## src/rtl/call_dispatcher_if.sv

```systemverilog
`default_nettype none
// ============================================================================
// Module      : call_dispatcher_if
// Description : Button / lamp / target bundle between the hall and car panels,
//               the call dispatcher and the elevator controller.
// Revision    : 1.0 - initial release
// ============================================================================
interface call_dispatcher_if #(
  parameter int FLOORS  = 8,
  parameter int LEVEL_W = 3
);
  logic [FLOORS-1:0]  btn_in;
  logic [FLOORS-2:0]  btn_up_out;
  logic [FLOORS-1:1]  btn_down_out;
  logic [LEVEL_W-1:0] level;
  logic               door_open;
  logic [FLOORS-1:0]  car_lamp;
  logic [FLOORS-2:0]  up_lamp;
  logic [FLOORS-1:1]  down_lamp;
  logic [LEVEL_W-1:0] target_floor;
  logic               target_valid;
  logic [1:0]         sched_dir;

  // Panels and elevator controller side
  modport master (
    output btn_in, btn_up_out, btn_down_out, level, door_open,
    input  car_lamp, up_lamp, down_lamp, target_floor, target_valid, sched_dir
  );

  // Dispatcher side
  modport slave (
    input  btn_in, btn_up_out, btn_down_out, level, door_open,
    output car_lamp, up_lamp, down_lamp, target_floor, target_valid, sched_dir
  );
endinterface
`default_nettype wire

```

## src/rtl/call_dispatcher.sv

```systemverilog
`default_nettype none
// ============================================================================
// Module      : call_dispatcher
// Description : Latches hall/car calls, clears them as they are served and
//               runs a direction-collective (SCAN) scheduler that presents a
//               registered target floor and travel direction.
// Revision    : 1.0 - initial release
// ============================================================================
module call_dispatcher #(
  parameter int FLOORS  = 8,
  parameter int LEVEL_W = 3
) (
  input  wire logic         clk,
  input  wire logic         reset,
  call_dispatcher_if.slave  bus
);

  typedef enum logic [1:0] {
    ST_IDLE = 2'b00,
    ST_UP   = 2'b01,
    ST_DOWN = 2'b10
  } state_t;

  logic [FLOORS-1:0]  car_q, car_d, car_hist_q;
  logic [FLOORS-2:0]  up_q, up_d, up_hist_q;
  logic [FLOORS-1:1]  dn_q, dn_d, dn_hist_q;
  state_t             state_q, state_d;
  logic [1:0]         sched_dir_q;
  logic [LEVEL_W-1:0] target_q, target_d;
  logic               valid_q;

  int                 lvl;
  logic               lvl_ok;
  logic [FLOORS-1:0]  clr_oh;
  logic [FLOORS-1:0]  up_ext, dn_ext, all_calls;
  logic               above, below, here;
  logic               up_pri_ok, dn_pri_ok;
  logic [LEVEL_W-1:0] up_pri, up_alt, dn_pri, dn_alt;

  // A level outside the shaft never clears a call and freezes the scheduler.
  assign lvl    = int'(bus.level);
  assign lvl_ok = (lvl < FLOORS);
  assign clr_oh = (bus.door_open && lvl_ok) ? (FLOORS'(1) << bus.level) : '0;

  // Hall-call vectors widened to full floor range so every floor is indexable.
  assign up_ext    = {1'b0, up_q};
  assign dn_ext    = {dn_q, 1'b0};
  assign all_calls = car_q | up_ext | dn_ext;

  // Set on button rising edge, clear on service; clearing dominates. Hall
  // calls are only answered when the car is travelling their way (or idle).
  always_comb begin
    car_d = (car_q | (bus.btn_in & ~car_hist_q)) & ~clr_oh;
    up_d  = (up_q | (bus.btn_up_out & ~up_hist_q))
            & ~((sched_dir_q != 2'b10) ? clr_oh[FLOORS-2:0] : '0);
    dn_d  = (dn_q | (bus.btn_down_out & ~dn_hist_q))
            & ~((sched_dir_q != 2'b01) ? clr_oh[FLOORS-1:1] : '0);
  end

  // Locate calls relative to the car and the SCAN candidates for each direction.
  // Overwriting loops keep the last match: descending scans find the lowest
  // floor, ascending scans the highest.
  always_comb begin
    above     = 1'b0;
    below     = 1'b0;
    here      = 1'b0;
    up_pri_ok = 1'b0;
    dn_pri_ok = 1'b0;
    up_pri    = '0;
    up_alt    = '0;
    dn_pri    = '0;
    dn_alt    = '0;
    for (int i = 0; i < FLOORS; i++) begin
      if (all_calls[i]) begin
        if (i > lvl)      above = 1'b1;
        else if (i < lvl) below = 1'b1;
        else              here  = 1'b1;
      end
      if (i > lvl && dn_ext[i]) up_alt = LEVEL_W'(i);
      if (i < lvl && (car_q[i] || dn_ext[i])) begin
        dn_pri    = LEVEL_W'(i);
        dn_pri_ok = 1'b1;
      end
    end
    for (int i = FLOORS - 1; i >= 0; i--) begin
      if (i > lvl && (car_q[i] || up_ext[i])) begin
        up_pri    = LEVEL_W'(i);
        up_pri_ok = 1'b1;
      end
      if (i < lvl && up_ext[i]) dn_alt = LEVEL_W'(i);
    end
  end

  // Scheduler next state and next target; idle prefers going up.
  always_comb begin
    state_d  = state_q;
    target_d = target_q;
    if (lvl_ok) begin
      case (state_q)
        ST_DOWN: state_d = below ? ST_DOWN : (above ? ST_UP : ST_IDLE);
        default: state_d = above ? ST_UP : (below ? ST_DOWN : ST_IDLE);
      endcase
      case (state_d)
        ST_UP:   target_d = up_pri_ok ? up_pri : up_alt;
        ST_DOWN: target_d = dn_pri_ok ? dn_pri : dn_alt;
        default: if (here) target_d = bus.level;
      endcase
    end
  end

  // Call registers and button edge-detect history.
  always_ff @(posedge clk or negedge reset) begin
    if (!reset) begin
      car_q      <= '0;
      up_q       <= '0;
      dn_q       <= '0;
      car_hist_q <= '0;
      up_hist_q  <= '0;
      dn_hist_q  <= '0;
    end else begin
      car_q      <= car_d;
      up_q       <= up_d;
      dn_q       <= dn_d;
      car_hist_q <= bus.btn_in;
      up_hist_q  <= bus.btn_up_out;
      dn_hist_q  <= bus.btn_down_out;
    end
  end

  // Scheduler FSM with registered direction, target and valid outputs.
  always_ff @(posedge clk or negedge reset) begin
    if (!reset) begin
      state_q     <= ST_IDLE;
      sched_dir_q <= 2'b00;
      target_q    <= '0;
      valid_q     <= 1'b0;
    end else begin
      state_q     <= state_d;
      sched_dir_q <= state_d;
      target_q    <= target_d;
      valid_q     <= |all_calls;
    end
  end

  assign bus.car_lamp     = car_q;
  assign bus.up_lamp      = up_q;
  assign bus.down_lamp    = dn_q;
  assign bus.target_floor = target_q;
  assign bus.target_valid = valid_q;
  assign bus.sched_dir    = sched_dir_q;

endmodule
`default_nettype wire
```

## src/flat_wrapper.sv

```systemverilog
// flat-port wrapper written by rule: the top's interface ports become plain ports
module call_dispatcher_flat 
#(
  parameter int FLOORS  = 8,
  parameter int LEVEL_W = 3
)
  (clk, reset, bus_btn_in, bus_btn_up_out, bus_btn_down_out, bus_level, bus_door_open, bus_car_lamp, bus_up_lamp, bus_down_lamp, bus_target_floor, bus_target_valid, bus_sched_dir);
  call_dispatcher_if #(.FLOORS(FLOORS), .LEVEL_W(LEVEL_W)) bus_i ();
  input  wire logic clk;
  input  wire logic reset;
  input wire logic [$bits(bus_i.btn_in)-1:0] bus_btn_in;
  input wire logic [$bits(bus_i.btn_up_out)-1:0] bus_btn_up_out;
  input wire logic [$bits(bus_i.btn_down_out)-1:0] bus_btn_down_out;
  input wire logic [$bits(bus_i.level)-1:0] bus_level;
  input wire logic [$bits(bus_i.door_open)-1:0] bus_door_open;
  output wire logic [$bits(bus_i.car_lamp)-1:0] bus_car_lamp;
  output wire logic [$bits(bus_i.up_lamp)-1:0] bus_up_lamp;
  output wire logic [$bits(bus_i.down_lamp)-1:0] bus_down_lamp;
  output wire logic [$bits(bus_i.target_floor)-1:0] bus_target_floor;
  output wire logic [$bits(bus_i.target_valid)-1:0] bus_target_valid;
  output wire logic [$bits(bus_i.sched_dir)-1:0] bus_sched_dir;
  assign bus_i.btn_in = bus_btn_in;
  assign bus_i.btn_up_out = bus_btn_up_out;
  assign bus_i.btn_down_out = bus_btn_down_out;
  assign bus_i.level = bus_level;
  assign bus_i.door_open = bus_door_open;
  assign bus_car_lamp = bus_i.car_lamp;
  assign bus_up_lamp = bus_i.up_lamp;
  assign bus_down_lamp = bus_i.down_lamp;
  assign bus_target_floor = bus_i.target_floor;
  assign bus_target_valid = bus_i.target_valid;
  assign bus_sched_dir = bus_i.sched_dir;
  call_dispatcher #(.FLOORS(FLOORS), .LEVEL_W(LEVEL_W)) u_core (.clk(clk), .reset(reset), .bus(bus_i));
endmodule
```

## config.mk

```make
export PLATFORM = ihp-sg13g2
export DESIGN_NAME = call_dispatcher_flat
export DESIGN_NICKNAME = d
export VERILOG_FILES = /design/src/rtl/call_dispatcher_if.sv /design/src/rtl/call_dispatcher.sv /design/src/flat_wrapper.sv
export SDC_FILE = /design/constraint.sdc
export NUM_CORES = 1
export LEC_CHECK = 0
export BUFFER_PORTS_ARGS = -buffer_cell sg13g2_buf_4
export CORE_ASPECT_RATIO = 1.75
export CORE_MARGIN = 20
export CORE_UTILIZATION = 48
export DETAILED_ROUTE_END_ITERATION = 16
export HOLD_SLACK_MARGIN = 0.12
export PLACE_DENSITY_LB_ADDON = 0.05
export SLEW_MARGIN = 20
export SYNTH_ARGS = -nofsm -noshare
export SYNTH_HDL_FRONTEND = slang
export SYNTH_SLANG_ARGS = --single-unit
export TNS_END_PERCENT = 20
```

## constraint.sdc

```tcl
create_clock -name clk -period 1.3 [get_ports clk]
set_input_delay 0.26 -clock clk [delete_from_list [all_inputs] [get_ports clk]]
set_output_delay 0.26 -clock clk [all_outputs]
set_load 0.05 [all_outputs]
```

# --- Word level (Yosys, flattened, before mapping) ---
# Cells that the tools add are included.
totals:
  reg_bits: 50
  output_inout_bits: 28
op_classes:
  muxes: 122
  n_reduce_logical: 48
  shift: 1
  order_cmp: 17
  n_eq_ne: 5
  bitwise_logic: 17
op_table:
  columns: ["op", "count"]
  rows:
  - ["1-bit 2-to-1 mux", 83]
  - ["3-bit 2-to-1 mux", 26]
  - ["1-bit logical AND", 31]
  - ["7-bit AND", 4]
  - ["7-bit NOT", 4]
  - ["2-bit 2-to-1 mux", 9]
  - ["8-bit AND", 2]
  - ["8-bit NOT", 2]
  - ["8-bit bitwise OR", 2]
  - ["1-bit logical OR", 14]
  - ["7-bit 2-to-1 mux", 2]
  - ["7-bit bitwise OR", 2]
  - ["3-bit > comparator, first input constant", 4]
  - ["3-bit < comparator, first input constant", 4]
  - ["8-bit 2-to-1 mux", 1]
  - ["8-bit by 7-bit bitwise OR with 8-bit output", 1]
  - ["8-bit OR reduction", 1]
  - ["1-bit by 3-bit << shifter with 8-bit output, first input constant", 1]
  - ["1-bit by 3-bit > comparator with 1-bit output, first input constant", 2]
  - ["2-bit by 3-bit > comparator with 1-bit output, first input constant", 2]
  - ["1-bit by 3-bit < comparator with 1-bit output, first input constant", 2]
  - ["2-bit by 3-bit < comparator with 1-bit output, first input constant", 2]
  - ["3-bit case mux with 2 select lines", 1]
  - ["2-bit == test, second input constant", 2]
  - ["6 further kinds", 6]

# --- Longest topological paths before layout ---
# Gate-level depths: netlist of run 1.
depth:
  ltp_word: 32
  mapped_depth: 9

# --- Worst setup path before layout of run 1 ---
# OpenSTA, ideal clock, no wires.
synth_timing:
  path_type: "register to register"
  startpoint: "reg u_core.dn_q (netlist bit u_core.bus.down_lamp[1])"
  endpoint: "reg u_core.target_q[1], in the netlist u_core.bus.target_floor[1]"
  synth_period_minus_slack_ps: 1493
  stages_incl_launch_ff: 8
  n_path_buf: 0
  t_arrival_ps: 1366
  path_slack_ps: -193
  cell_sequence: "dfrbpq_1 > nor3_1 > a21o_1 > nand4_1 > or4_1 > nor3_2 > nor2b_2 > a22oi_1"
synth_via:
  elab_chain_len: 27
synth_lines:
  columns: ["element", "line", "rtl"]
  rows:
  - ["start: declaration", "call_dispatcher.sv:26", "logic [FLOORS-1:1] dn_q, dn_d, dn_hist_q;"]
  - ["start signal: assignment", "call_dispatcher.sv:123", "dn_q <= dn_d;"]
  - ["8-bit bitwise OR", "call_dispatcher.sv:48", "assign all_calls = car_q | up_ext | dn_ext;"]
  - ["1-bit 2-to-1 mux", "call_dispatcher.sv:74", "if (all_calls[i]) begin"]
  - ["1-bit 2-to-1 mux", "call_dispatcher.sv:76", "else if (i < lvl) below = 1'b1;"]
  - ["1-bit 2-to-1 mux", "call_dispatcher.sv:75", "if (i > lvl) above = 1'b1;"]
  - ["1-bit 2-to-1 mux", "call_dispatcher.sv:74", null]
  - ["1-bit 2-to-1 mux", "call_dispatcher.sv:76", null]
  - ["1-bit 2-to-1 mux", "call_dispatcher.sv:75", null]
  - ["1-bit 2-to-1 mux", "call_dispatcher.sv:74", null]
  - ["(+10 left out)", null, null]
  - ["1-bit 2-to-1 mux", "call_dispatcher.sv:75", null]
  - ["1-bit 2-to-1 mux", "call_dispatcher.sv:74", null]
  - ["2-bit 2-to-1 mux (2 in a row)", "call_dispatcher.sv:101", "default: state_d = above ? ST_UP : (below ? ST_DOWN : ST_IDLE);"]
  - ["2-bit 2-to-1 mux", "call_dispatcher.sv:99", "case (state_q)"]
  - ["2-bit 2-to-1 mux", "call_dispatcher.sv:98", "if (lvl_ok) begin"]
  - ["2-bit by 1-bit == test with 1-bit output or 2-bit == test (tied branches)", "call_dispatcher.sv:103", "case (state_d)"]
  - ["3-bit nonzero test (no line)", null, null]
  - ["2-bit AND reduction (no line)", null, null]
  - ["end signal: assignment", "call_dispatcher.sv:140", "target_q <= target_d;"]
  - ["end: declaration", "call_dispatcher.sv:29", "logic [LEVEL_W-1:0] target_q, target_d;"]
# Several ways; a longest one is shown, not always the timed one. The select of a mux whose other input is x is not followed.
# A chain may end at the register's enable or synchronous reset.

# --- Worst setup path after layout of run 1 ---
layout_timing:
  startpoint: "reg u_core.car_q[3], in the netlist u_core.bus.car_lamp[3]"
  endpoint: "reg u_core.target_q[2], in the netlist u_core.bus.target_floor[2]"
layout_via:
  elab_chain_len: 22
layout_lines:
  columns: ["element", "line", "rtl"]
  rows:
  - ["start: declaration", "call_dispatcher.sv:24", "logic [FLOORS-1:0] car_q, car_d, car_hist_q;"]
  - ["start signal: assignment", "call_dispatcher.sv:121", "car_q <= car_d;"]
  - ["8-bit by 7-bit bitwise OR with 8-bit output", "call_dispatcher.sv:48", null]
  - ["8-bit bitwise OR", "call_dispatcher.sv:48", null]
  - ["1-bit 2-to-1 mux", "call_dispatcher.sv:74", null]
  - ["1-bit 2-to-1 mux", "call_dispatcher.sv:76", null]
  - ["1-bit 2-to-1 mux", "call_dispatcher.sv:75", null]
  - ["1-bit 2-to-1 mux", "call_dispatcher.sv:74", null]
  - ["1-bit 2-to-1 mux", "call_dispatcher.sv:76", null]
  - ["1-bit 2-to-1 mux", "call_dispatcher.sv:75", null]
  - ["(+5 left out)", null, null]
  - ["1-bit 2-to-1 mux", "call_dispatcher.sv:75", null]
  - ["1-bit 2-to-1 mux", "call_dispatcher.sv:74", null]
  - ["2-bit 2-to-1 mux (2 in a row)", "call_dispatcher.sv:101", null]
  - ["2-bit 2-to-1 mux", "call_dispatcher.sv:99", null]
  - ["2-bit 2-to-1 mux", "call_dispatcher.sv:98", null]
  - ["2-bit by 1-bit == test with 1-bit output or 2-bit == test (tied branches)", "call_dispatcher.sv:103", null]
  - ["3-bit nonzero test (no line)", null, null]
  - ["2-bit AND reduction (no line)", null, null]
# Several ways; a longest one is shown, not always the timed one. The select of a mux whose other input is x is not followed.

==> results of run 1 <==
[cells by family after synthesis]
group	synth area share [%]
compound gates	19.2
buf+inv	4.54
flops	54.2
simple gates	22.1
[cell usage in the layout, fill, tap and decap left out, types with 7 or more instances in the layout]
cell type	count
buf_1	96
inv_1	37
nor2_1	33
buf_4	65
dlygate4sd3_1	22
or3_1	8
nand2b_1	11
dfrbpq_2	10
nor2b_1	8
dfrbpq_1	40
a21o_1	7
nand2_1	16
a22oi_1	11
a21oi_1	45
o21ai_1	18
[sequential cells by signal, summed over array words and instances (netlist names)]
register                 cells
u_core.bus.car_lamp          8
u_core.bus.down_lamp         7
u_core.bus.target_floor      3
u_core.bus.target_valid      1
u_core.bus.up_lamp           7
u_core.car_hist_q            8
u_core.dn_hist_q             7
u_core.state_q               2
u_core.up_hist_q             7
[area by class of cell]
cell class,instances,area [sq um]
clock inverters,6,32.7
fillers,450,2430
flip-flops and latches,50,2470
clock buffers,10,138
repair buffers,181,1960
multi-input cells,200,1900
inverters,31,169
[layer usage]
layer   part of all wire [%]  up-vias
Metal1                     -     1415
Metal2                    53     1194
Metal3                    35      138
Metal4                    11       10
Metal5                  0.75        -
[worst max path at each step]
| stage | end | cells after the start | from | slack, ns |
|---|---|---|---|---|
| 3_5_place_dp | u_core.bus.target_floor[1]$_DFFE_PN0P_ | 8 | bus_level[0] | -0.17 |
| 5_1_grt | u_core.bus.target_floor[1]$_DFFE_PN0P_ | 7 | u_core.bus.up_lamp[2]$_DFF_PN0_ | -0.19 |
| 4_1_cts | u_core.bus.target_floor[1]$_DFFE_PN0P_ | 7 | u_core.bus.car_lamp[5]$_DFF_PN0_ | -0.07 |
| 3_3_place_gp | u_core.bus.target_floor[0]$_DFFE_PN0P_ | 8 | bus_level[2] | -0.12 |
| 2_1_floorplan | u_core.bus.target_floor[0]$_DFFE_PN0P_ | 7 | bus_level[0] | -0.07 |
| 6_report | u_core.bus.target_floor[2]$_DFFE_PN0P_ | 9 | u_core.bus.car_lamp[3]$_DFF_PN0_ | -0.07 |
[stage by stage]
| step | hold WS [ns] | TNS, ns | power (uW) | area [sq um] |
|---|---|---|---|---|
| 2_1_floorplan | 0.292 | -0.240 | 2410 | 4550 |
| 3_3_place_gp | 0.284 | -0.460 | 2680 | 5990 |
| 3_5_place_dp | 0.282 | -0.710 | 2690 | 5990 |
| 4_1_cts | 0.226 | -0.208 | 3350 | 6620 |
| 5_1_grt | 0.210 | -0.742 | 3460 | 6670 |
| 6_report | 0.237 | -0.218 | 3330 | 6670 |
[where the power goes]
part / internal [uW] / total [uW] / switching [uW]
combinational: 254 / 576 / 322
sequential: 2100 / 2140 / 40.5
clock: 278 / 621 / 343
[what timing repair did]
item                                    4_1_cts  5_1_grt
setup buffers                                13        4
hold buffers                                 22        0
resized for setup                             1        3
gates cloned                                  0        0
endpoints found under the setup margin        4        5
hold endpoints to repair                     22        0
pin swaps                                    11        7
==> metrics.cfg, run 1 <==
[setup_path]
reg2reg_setup_slack_ns=-0.07
cp_slowest_cell=and3_1
crit_family=compound AO/OA/AOI/OAI gates
critical_path_class=register to register
r2r-end=u_core.bus.target_floor[2]$_DFFE_PN0P_
crit_required_ns=1.42
critPathMaxStageDelay_ns=0.19
crit_chain=or3_1, buf_1, a21o_1, a221oi_1, and3_1, nor3_2, buf_1, a221oi_1, a21oi_1
crit_buf_inv=2
cp-start-kind=register
timing.rr.start=u_core.bus.car_lamp[3]$_DFF_PN0_
end_kind=register
critPathMaxFanout=3
worstRegToRegCells=9
worstPathArrival_ns=1.49

[pwr]
p_leak_uw=0.194
vdd_drop_max_v=0.00798
powerDensity_mw_per_mm2=500

[finish]
drive_above_1_share_pct=18.8
area_growth_pct=47.5
final_util_pct=73.3
stdcell_count=478
nNetsFinal=501
antenna_cells=0

[grt]
antenna_found_initial=0
metal2_usage_pct=24.5
grt_overflow=0
grt_pass1_vias=2683
grt_max_degree=9
grtUsagemetal4_pct=1.29
grt_use_total_pct=8.66
grt_busiest_layer=Metal2
metal3_usage_pct=10.6
grt_pass1_wl_um=17600

[yosys]
synth_area_per_cell_sq_um=15.8
ys_top_cells_by_count=dfrbpq_1, a21oi_1, nor2_1, inv_1, o21ai_1
yosys.area.top_type=dfrbpq_1
synth_seq_cells=50
yosysMostFrequentCell=dfrbpq_1
synth_cell_types=24
synth_nets=314
yosys-top-cells-area=dfrbpq_1, a21oi_1, nor2_1
synth_warnings=1
synth-main-ff-cell=dfrbpq_1
yosysSeqAreaShare_pct=54.2
yosysTopAreaCellShare_pct=54.2
syn_inst=286
synth_area_sq_mm=0.00452

[clock_tree]
clk_latency_ns=0.24
htreeDepth=3
cts_tree=built
clk_pin_slew_ns=0.05
clockBufferDepth=2
cts-root-buf=buf_4
cts_buffers=9
cts_sinks=50

[worst_hold_path]
hold_path.class=primary input to asynchronous set/reset pin

[floorplanning]
die_width_um=113
pin_count=56
fp.dieH_um=168
core_sq_mm=0.00910
rows=33
start_util_pct=49.7
die_area_sq_mm=0.0191
num_tap_cells=0

[drt]
dr_wl_metal4_um=1290
vias=2757
drtPass1Iterations=4
wl_metal3_um=4080
wl_per_cell_um=24.1
routed_wl_um=11500
drt_iter0_drc=184
antenna_left=0
route.detailed.drc=0
drt-metal2-wl_um=6060
viasPerCell=5.77

[run_status]
failed_checks=negative setup slack
status=finished, violations left

[sta]
drv_fanout=0
slew_viol_final=0
slew_headroom_pct=88.0
fin_skew_ns=0.00490
layout_min_cycle_time_ns=1.37
hold_viol=0
setup_viol_count_final=4
grt_setup_unrepaired=true
max_freq_mhz=730
fin_crit_sh_pct=105
tightest_slew_ns=0.302
final.setup.worst_slack_ns=-0.0691

[place]
dpl.cell_count=423
port_buffers=55
routabilityCongestion=0.502
place_ws_ns=-0.174
hpwl_um=9210

[run]
drv_cap=0

Power figures use the tool's default switching activity.
==> inputs of run 2 (changes only) <==
RECOVER_POWER = 50   (was not set)
==> run 2 against run 1 <==
  * The run still ends with negative setup slack unresolved
  * Sequential share of layout area grew 0.091 points
  * Clock-buffer cell count unchanged
  * Clock power grew 0.6%
  * Core utilization down 0.18 points
  * Global-route usage stayed put
  * Sequential power about the same
  * Critical path depth shrank 2
  * Wire length is 0.73% higher
  * Final area is 0.24% lower
  * First-iteration DRC count rose by 1.6%
  * Highest routed layer unchanged
==> metrics.cfg, run 2 (synthesis results as in run 1) <==
[sta]
slew_viol_final=0  ; unchanged
holdWs_ns=0.276  ; +0.0396 ns
grt_setup_unrepaired=true
setup_viol_count_final=4  ; unchanged
final.setup.worst_slack_ns=-0.0770  ; -0.00789 ns
max_freq_mhz=726  ; -0.57%
tightest_slew_ns=0.298  ; -0.00371 ns
slew_headroom_pct=88.1  ; +0.15 points
fin_crit_sh_pct=106  ; +0.61 points
layout_min_cycle_time_ns=1.38  ; +0.00789 ns
fin_skew_ns=0.00491  ; +0.0000126 ns
hold_viol=0  ; unchanged
drv_fanout=0  ; unchanged

[setup_path]
cp_slowest_cell=or4_1
critPathMostFrequentCell=o21ai_1
end_kind=register
crit_buf_inv=0  ; -2
worstPathArrival_ns=1.49  ; about the same
crit_family=simple AND/OR/NAND/NOR gates
cp-start-kind=register
critical_path_class=register to register
critPathMaxFanout=5  ; +2
critPathMaxStageDelay_ns=0.30  ; +0.11 ns
crit_required_ns=1.42  ; about the same
crit_chain=or3_1, o21ai_1, o21ai_1, or4_1, nor3_2, nor2b_2, a22oi_1

[grt]
grt_use_total_pct=8.66  ; unchanged
grt_pass1_wl_um=17600  ; unchanged
grt_overflow=0  ; unchanged
antenna_found_initial=0  ; unchanged
grt_pass1_vias=2683  ; unchanged
grt_max_degree=9  ; unchanged

[clock_tree]
htreeDepth=3  ; unchanged
cts_tree=built
cts-root-buf=buf_4
clk_pin_slew_ns=0.05  ; about the same
clk_latency_ns=0.24  ; about the same
clockBufferDepth=2  ; unchanged
cts_buffers=9  ; unchanged
cts_sinks=50  ; unchanged

[finish]
postLayoutCellArea_sq_mm=0.00665  ; -0.24%
final_cell_mix=buf_1, a21oi_1, buf_4
antenna_cells=0  ; unchanged
multi_input_area_sq_mm=0.00190  ; unchanged
layout_commonest_cell=buf_1
area_growth_pct=47.2
seqCellArea_sq_mm=0.00247  ; unchanged
final_util_pct=73.1  ; -0.18 points
nNetsFinal=501  ; unchanged
drive_above_1_share_pct=13.8  ; -5.0 points
fill_cells=451  ; +0.22%

[drt]
viasPerCell=5.77  ; unchanged
drt_iter0_drc=187  ; +1.6%
vias=2757  ; unchanged
antenna_left=0  ; unchanged
routed_wl_um=11600  ; +0.73%
wl_per_cell_um=24.3  ; +0.73%
drtPass1Iterations=4  ; unchanged
route.detailed.drc=0  ; unchanged

[floorplanning]
num_tap_cells=0  ; unchanged
pin_count=56  ; unchanged
rows=33  ; unchanged
core_sq_mm=0.00910  ; unchanged
die_width_um=113  ; unchanged
start_util_pct=49.7  ; unchanged
die_area_sq_mm=0.0191  ; unchanged
fp.dieH_um=168  ; unchanged

[place]
placed_area_sq_mm=0.00599  ; unchanged
port_buffers=55  ; unchanged
routabilityCongestion=0.502  ; unchanged
hpwl_um=9210  ; unchanged

[run_status]
failed_checks=negative setup slack
status=finished, violations left

[run]
drv_cap=0  ; unchanged

[pwr]
fin_total_pwr_uw=3330  ; -0.18%
p_leak_uw=0.192  ; -1.3%
powerDensity_mw_per_mm2=500  ; about the same
vdd_drop_max_v=0.00714  ; -11%

[worst_hold_path]
hold_path.class=primary input to register

run 2: cell count changes in the layout (fill, tap and decap cells not counted):
cell	delta
buf_4	-23
dlygate4sd2_1	+21
buf_2	-1
buf_1	+3
run 2: layout make-up:
class	instances	share of cell area, %
Clock inverter	6	0.491
Inverter	31	2.54
Timing Repair Buffer	181	29.3
Clock buffer	10	2.07
Multi-Input combinational cell	200	28.5
Sequential cell	50	37.1
run 2: what timing repair did:
| item | 4_1_cts | 5_1_grt |
|---|---|---|
| setup buffers | 13 | 4 |
| endpoints found under the setup margin | 4 | 5 |
| gates resized for setup | 1 | 3 |
| pin swaps | 11 | 7 |
| hold buffers | 22 | 0 |
| endpoints found under the hold margin | 22 | 0 |
run 2: path summary, 6_finish.rpt:
path,start,end,slack (ns),cells after the start
worst max register to register,u_core.bus.down_lamp[2]$_DFF_PN0_,u_core.bus.target_floor[1]$_DFFE_PN0P_,-0.08,7
worst max-delay path,u_core.bus.down_lamp[2]$_DFF_PN0_,u_core.bus.target_floor[1]$_DFFE_PN0P_,-0.08,7
min in group asynchronous,reset,u_core.dn_hist_q[5]$_DFF_PN0_,0.35,1
worst min-delay path,bus_door_open,u_core.bus.car_lamp[0]$_DFF_PN0_,0.28,3
worst min register to register,u_core.bus.target_floor[2]$_DFFE_PN0P_,u_core.bus.target_floor[2]$_DFFE_PN0P_,0.30,2
max in group asynchronous,reset,u_core.bus.up_lamp[2]$_DFF_PN0_,0.47,3
run 2: report_power, final:
group | switching [uW] | internal (uW) | total [uW]
Clock | 347 | 278 | 625
Sequential | 40.3 | 2100 | 2140
Combinational | 320 | 246 | 566
run 2: per-stage QoR:
step	setup WS (ns)	std cells	setup TNS, ns
CTS	-0.0692	474	-0.208
global placement	-0.120	423	-0.460
global route	-0.191	478	-0.742
floorplan	-0.0721	286	-0.240
detailed placement	-0.174	423	-0.710
finish	-0.0770	478	-0.252
run 2: per-layer routing:
metal / track usage [%] / routed length (um) / part of all wire (%) / vias up
Metal5: 0 / 16 / 0.14 / -
Metal4: 1.29 / 1100 / 9.5 / 4
Metal3: 10.6 / 4170 / 36 / 121
Metal2: 24.5 / 6320 / 54 / 1221
Metal1: - / - / - / 1411
run 2: tightest hold or removal path, delay by kind of cell:
| family | cells | cell delay (ns) |
|---|---|---|
| buf+inv | 1 | 0.08 |
| simple gates | 2 | 0.14 |
==> inputs of run 3 (changes only) <==
clock period = 1.4 ns   (was 1.3 ns; I/O delays follow)
==> run 3 against run 2 <==
  * Core utilization is 3.3 points lower
  * Cell count is 8.4% lower
  * The flow now finishes without violations
  * Register-to-register slack better by 0.09 ns
  * Critical endpoint unchanged
  * Wire length is 2.2% lower
  * Power is 8.1% lower
  * First-iteration DRC count is 39% higher
  * Worst setup slack better by 0.090 ns
  * Global-route usage is 0.36 points lower
  * Largest power group unchanged
==> metrics.cfg, run 3 (synthesis results as in run 1) <==
[worst_hold_path]
hold_path.class=primary input to register
hp-start=bus_door_open

[grt]
grt_max_degree=9  ; unchanged
grt_overflow=0  ; unchanged
grt_pass1_vias=2459  ; -8.3%
grt_use_total_pct=8.31  ; -0.36 points
antenna_found_initial=0  ; unchanged
grt_pass1_wl_um=16500  ; -6.4%

[sta]
slew_viol_final=0  ; unchanged
tns_ns=0  ; +0.252 ns
max_freq_mhz=721  ; -0.74%
tightest_slew_ns=0.306  ; +0.00740 ns
setup_viol_count_final=0  ; -4
layout_min_cycle_time_ns=1.39  ; +0.0102 ns
drv_fanout=0  ; unchanged
grt_setup_unrepaired=true
fin_skew_ns=0.00332  ; -0.00159 ns
hold_viol=0  ; unchanged
final.setup.worst_slack_ns=0.0128  ; +0.0898 ns
fin_crit_sh_pct=99.1  ; -6.8 points
slew_headroom_pct=87.8  ; -0.30 points

[drt]
drtPass1Iterations=4  ; unchanged
drt_iter0_drc=260  ; +39%
antenna_left=0  ; unchanged
route.detailed.drc=0  ; unchanged
viasPerCell=6.10  ; +5.7%
drt-metal2-wl_um=5990  ; -5.3%
wl_metal3_um=4190  ; +0.60%
routed_wl_um=11400  ; -2.2%
vias=2671  ; -3.1%
wl_per_cell_um=25.9  ; +6.8%
dr_wl_metal4_um=1170  ; +6.9%

[clock_tree]
cts-root-buf=buf_4
clockBufferDepth=2  ; unchanged
cts_tree=built
clk_pin_slew_ns=0.05  ; about the same
cts_buffers=9  ; unchanged
cts_sinks=50  ; unchanged
htreeDepth=3  ; unchanged
clk_latency_ns=0.24  ; about the same

[pwr]
vdd_drop_max_v=0.00445  ; -38%
pwr-share-clk_pct=18.8  ; about the same
comb_power_share_pct=16.1  ; -0.9 points
p_int_uw=2410  ; -8.2%
powerDensity_mw_per_mm2=481  ; -3.8%
p_leak_uw=0.207  ; +7.8%
p_seq_share_pct=65.1  ; +0.9 points
power.switching_uw=651  ; -8.1%
switching_share_pct=21.3  ; about the same

[finish]
area_growth_pct=40.6
final_cell_mix=buf_1, a21oi_1, buf_4, dfrbpq_1, inv_1
drive_above_1_share_pct=14.4  ; +0.58 points
multi_input_area_sq_mm=0.00189  ; -0.19%
nNetsFinal=462  ; -7.8%
layout_commonest_cell=buf_1
antenna_cells=0  ; unchanged
fill_cells=471  ; +4.4%
seqCellArea_sq_mm=0.00246  ; -0.15%

[place]
place_ws_ns=-0.0682  ; +0.106 ns
hpwl_um=8910  ; -3.3%
routabilityCongestion=0.518  ; +3.1%
port_buffers=55  ; unchanged

[setup_path]
end_kind=register
crit_chain=nor3_2, a21o_1, nand4_1, or4_1, nor3_2, buf_2, a22oi_1, a22oi_1
critPathMaxStageDelay_ns=0.30  ; about the same
startpoint=u_core.bus.car_lamp[1]$_DFF_PN0_
cp-start-kind=register
worstPathArrival_ns=1.50  ; about the same
critPathMaxFanout=6  ; +1
cp_slowest_cell=or4_1
timing.rr.start=u_core.bus.car_lamp[1]$_DFF_PN0_
crit_buf_inv=1  ; +1
crit_required_ns=1.51  ; +0.09 ns
crit_family=simple AND/OR/NAND/NOR gates
critical_path_class=register to register

[run_status]
status=finished clean

[floorplanning]
start_util_pct=49.7  ; unchanged
die_width_um=113  ; unchanged
die_area_sq_mm=0.0191  ; unchanged
core_sq_mm=0.00910  ; unchanged
pin_count=56  ; unchanged
num_tap_cells=0  ; unchanged
fp.dieH_um=168  ; unchanged
rows=33  ; unchanged

[run]
drv_cap=0  ; unchanged

## run 3: changes by cell type in the layout (fill, tap and decap cells not counted), sizes merged
cell  previous run  this run
buf            148       108
## run 3: tightest hold or removal path, cell delays in order
cell and delay (ns):
buf_4 0.08, and2_1 0.10, nor2_1 0.04
## run 3: power groups by stage
stage	logic [uW]	clock network (uW)	registers, uW
after floorplan	120	0	2110
after global placement	458	0	2010
after detailed placement	461	0	2010
after CTS	492	590	1990
after global routing	529	655	2000
final	493	575	1990
## run 3: timing repair
action / in CTS / in global routing
pin swaps: 0 / 6
endpoints found under the setup margin: 4 / 4
hold buffers: 17 / 5
endpoints found under the hold margin: 17 / 5
setup buffers: 0 / 6
gates resized for setup: 1 / 5
## run 3: layout make-up
class / instances / area share, %
Inverter: 31 / 2.66
Clock buffer: 9 / 2.06
Timing Repair Buffer: 142 / 26.2
Clock inverter: 6 / 0.514
Multi-Input combinational cell: 200 / 29.8
Sequential cell: 50 / 38.8
## run 3: stage by stage
step	cell area [sq um]	util, %	std cells	hold slack [ns]	power, uW
floorplan	4540	-	286	0.293	2230
global placement	5780	63.5	395	0.282	2470
detailed placement	5780	63.5	395	0.283	2470
CTS	6230	68.4	427	0.120	3070
global route	6350	69.8	438	0.261	3180
finish	6350	69.8	438	0.279	3060
## run 3: worst paths after layout
kind | end | cells past startpoint | slack [ns]
worst max register to register | u_core.bus.target_floor[1]$_DFFE_PN0P_ | 8 | 0.01
worst min register to register | u_core.bus.target_floor[2]$_DFFE_PN0P_ | 2 | 0.29
worst min-delay path | u_core.bus.car_lamp[0]$_DFF_PN0_ | 3 | 0.28
min in group asynchronous | u_core.bus.up_lamp[0]$_DFF_PN0_ | 1 | 0.35
worst max-delay path | u_core.bus.target_floor[1]$_DFFE_PN0P_ | 8 | 0.01
max in group asynchronous | u_core.bus.up_lamp[4]$_DFF_PN0_ | 3 | 0.51
## run 3: routing by layer
layer   vias to the layer above  share of wire, %  track usage [%]
Metal1                     1329                 -                -
Metal5                        -                 0                0
Metal3                      148                37             10.7
Metal4                        0                10             1.24
Metal2                     1194                53             22.8
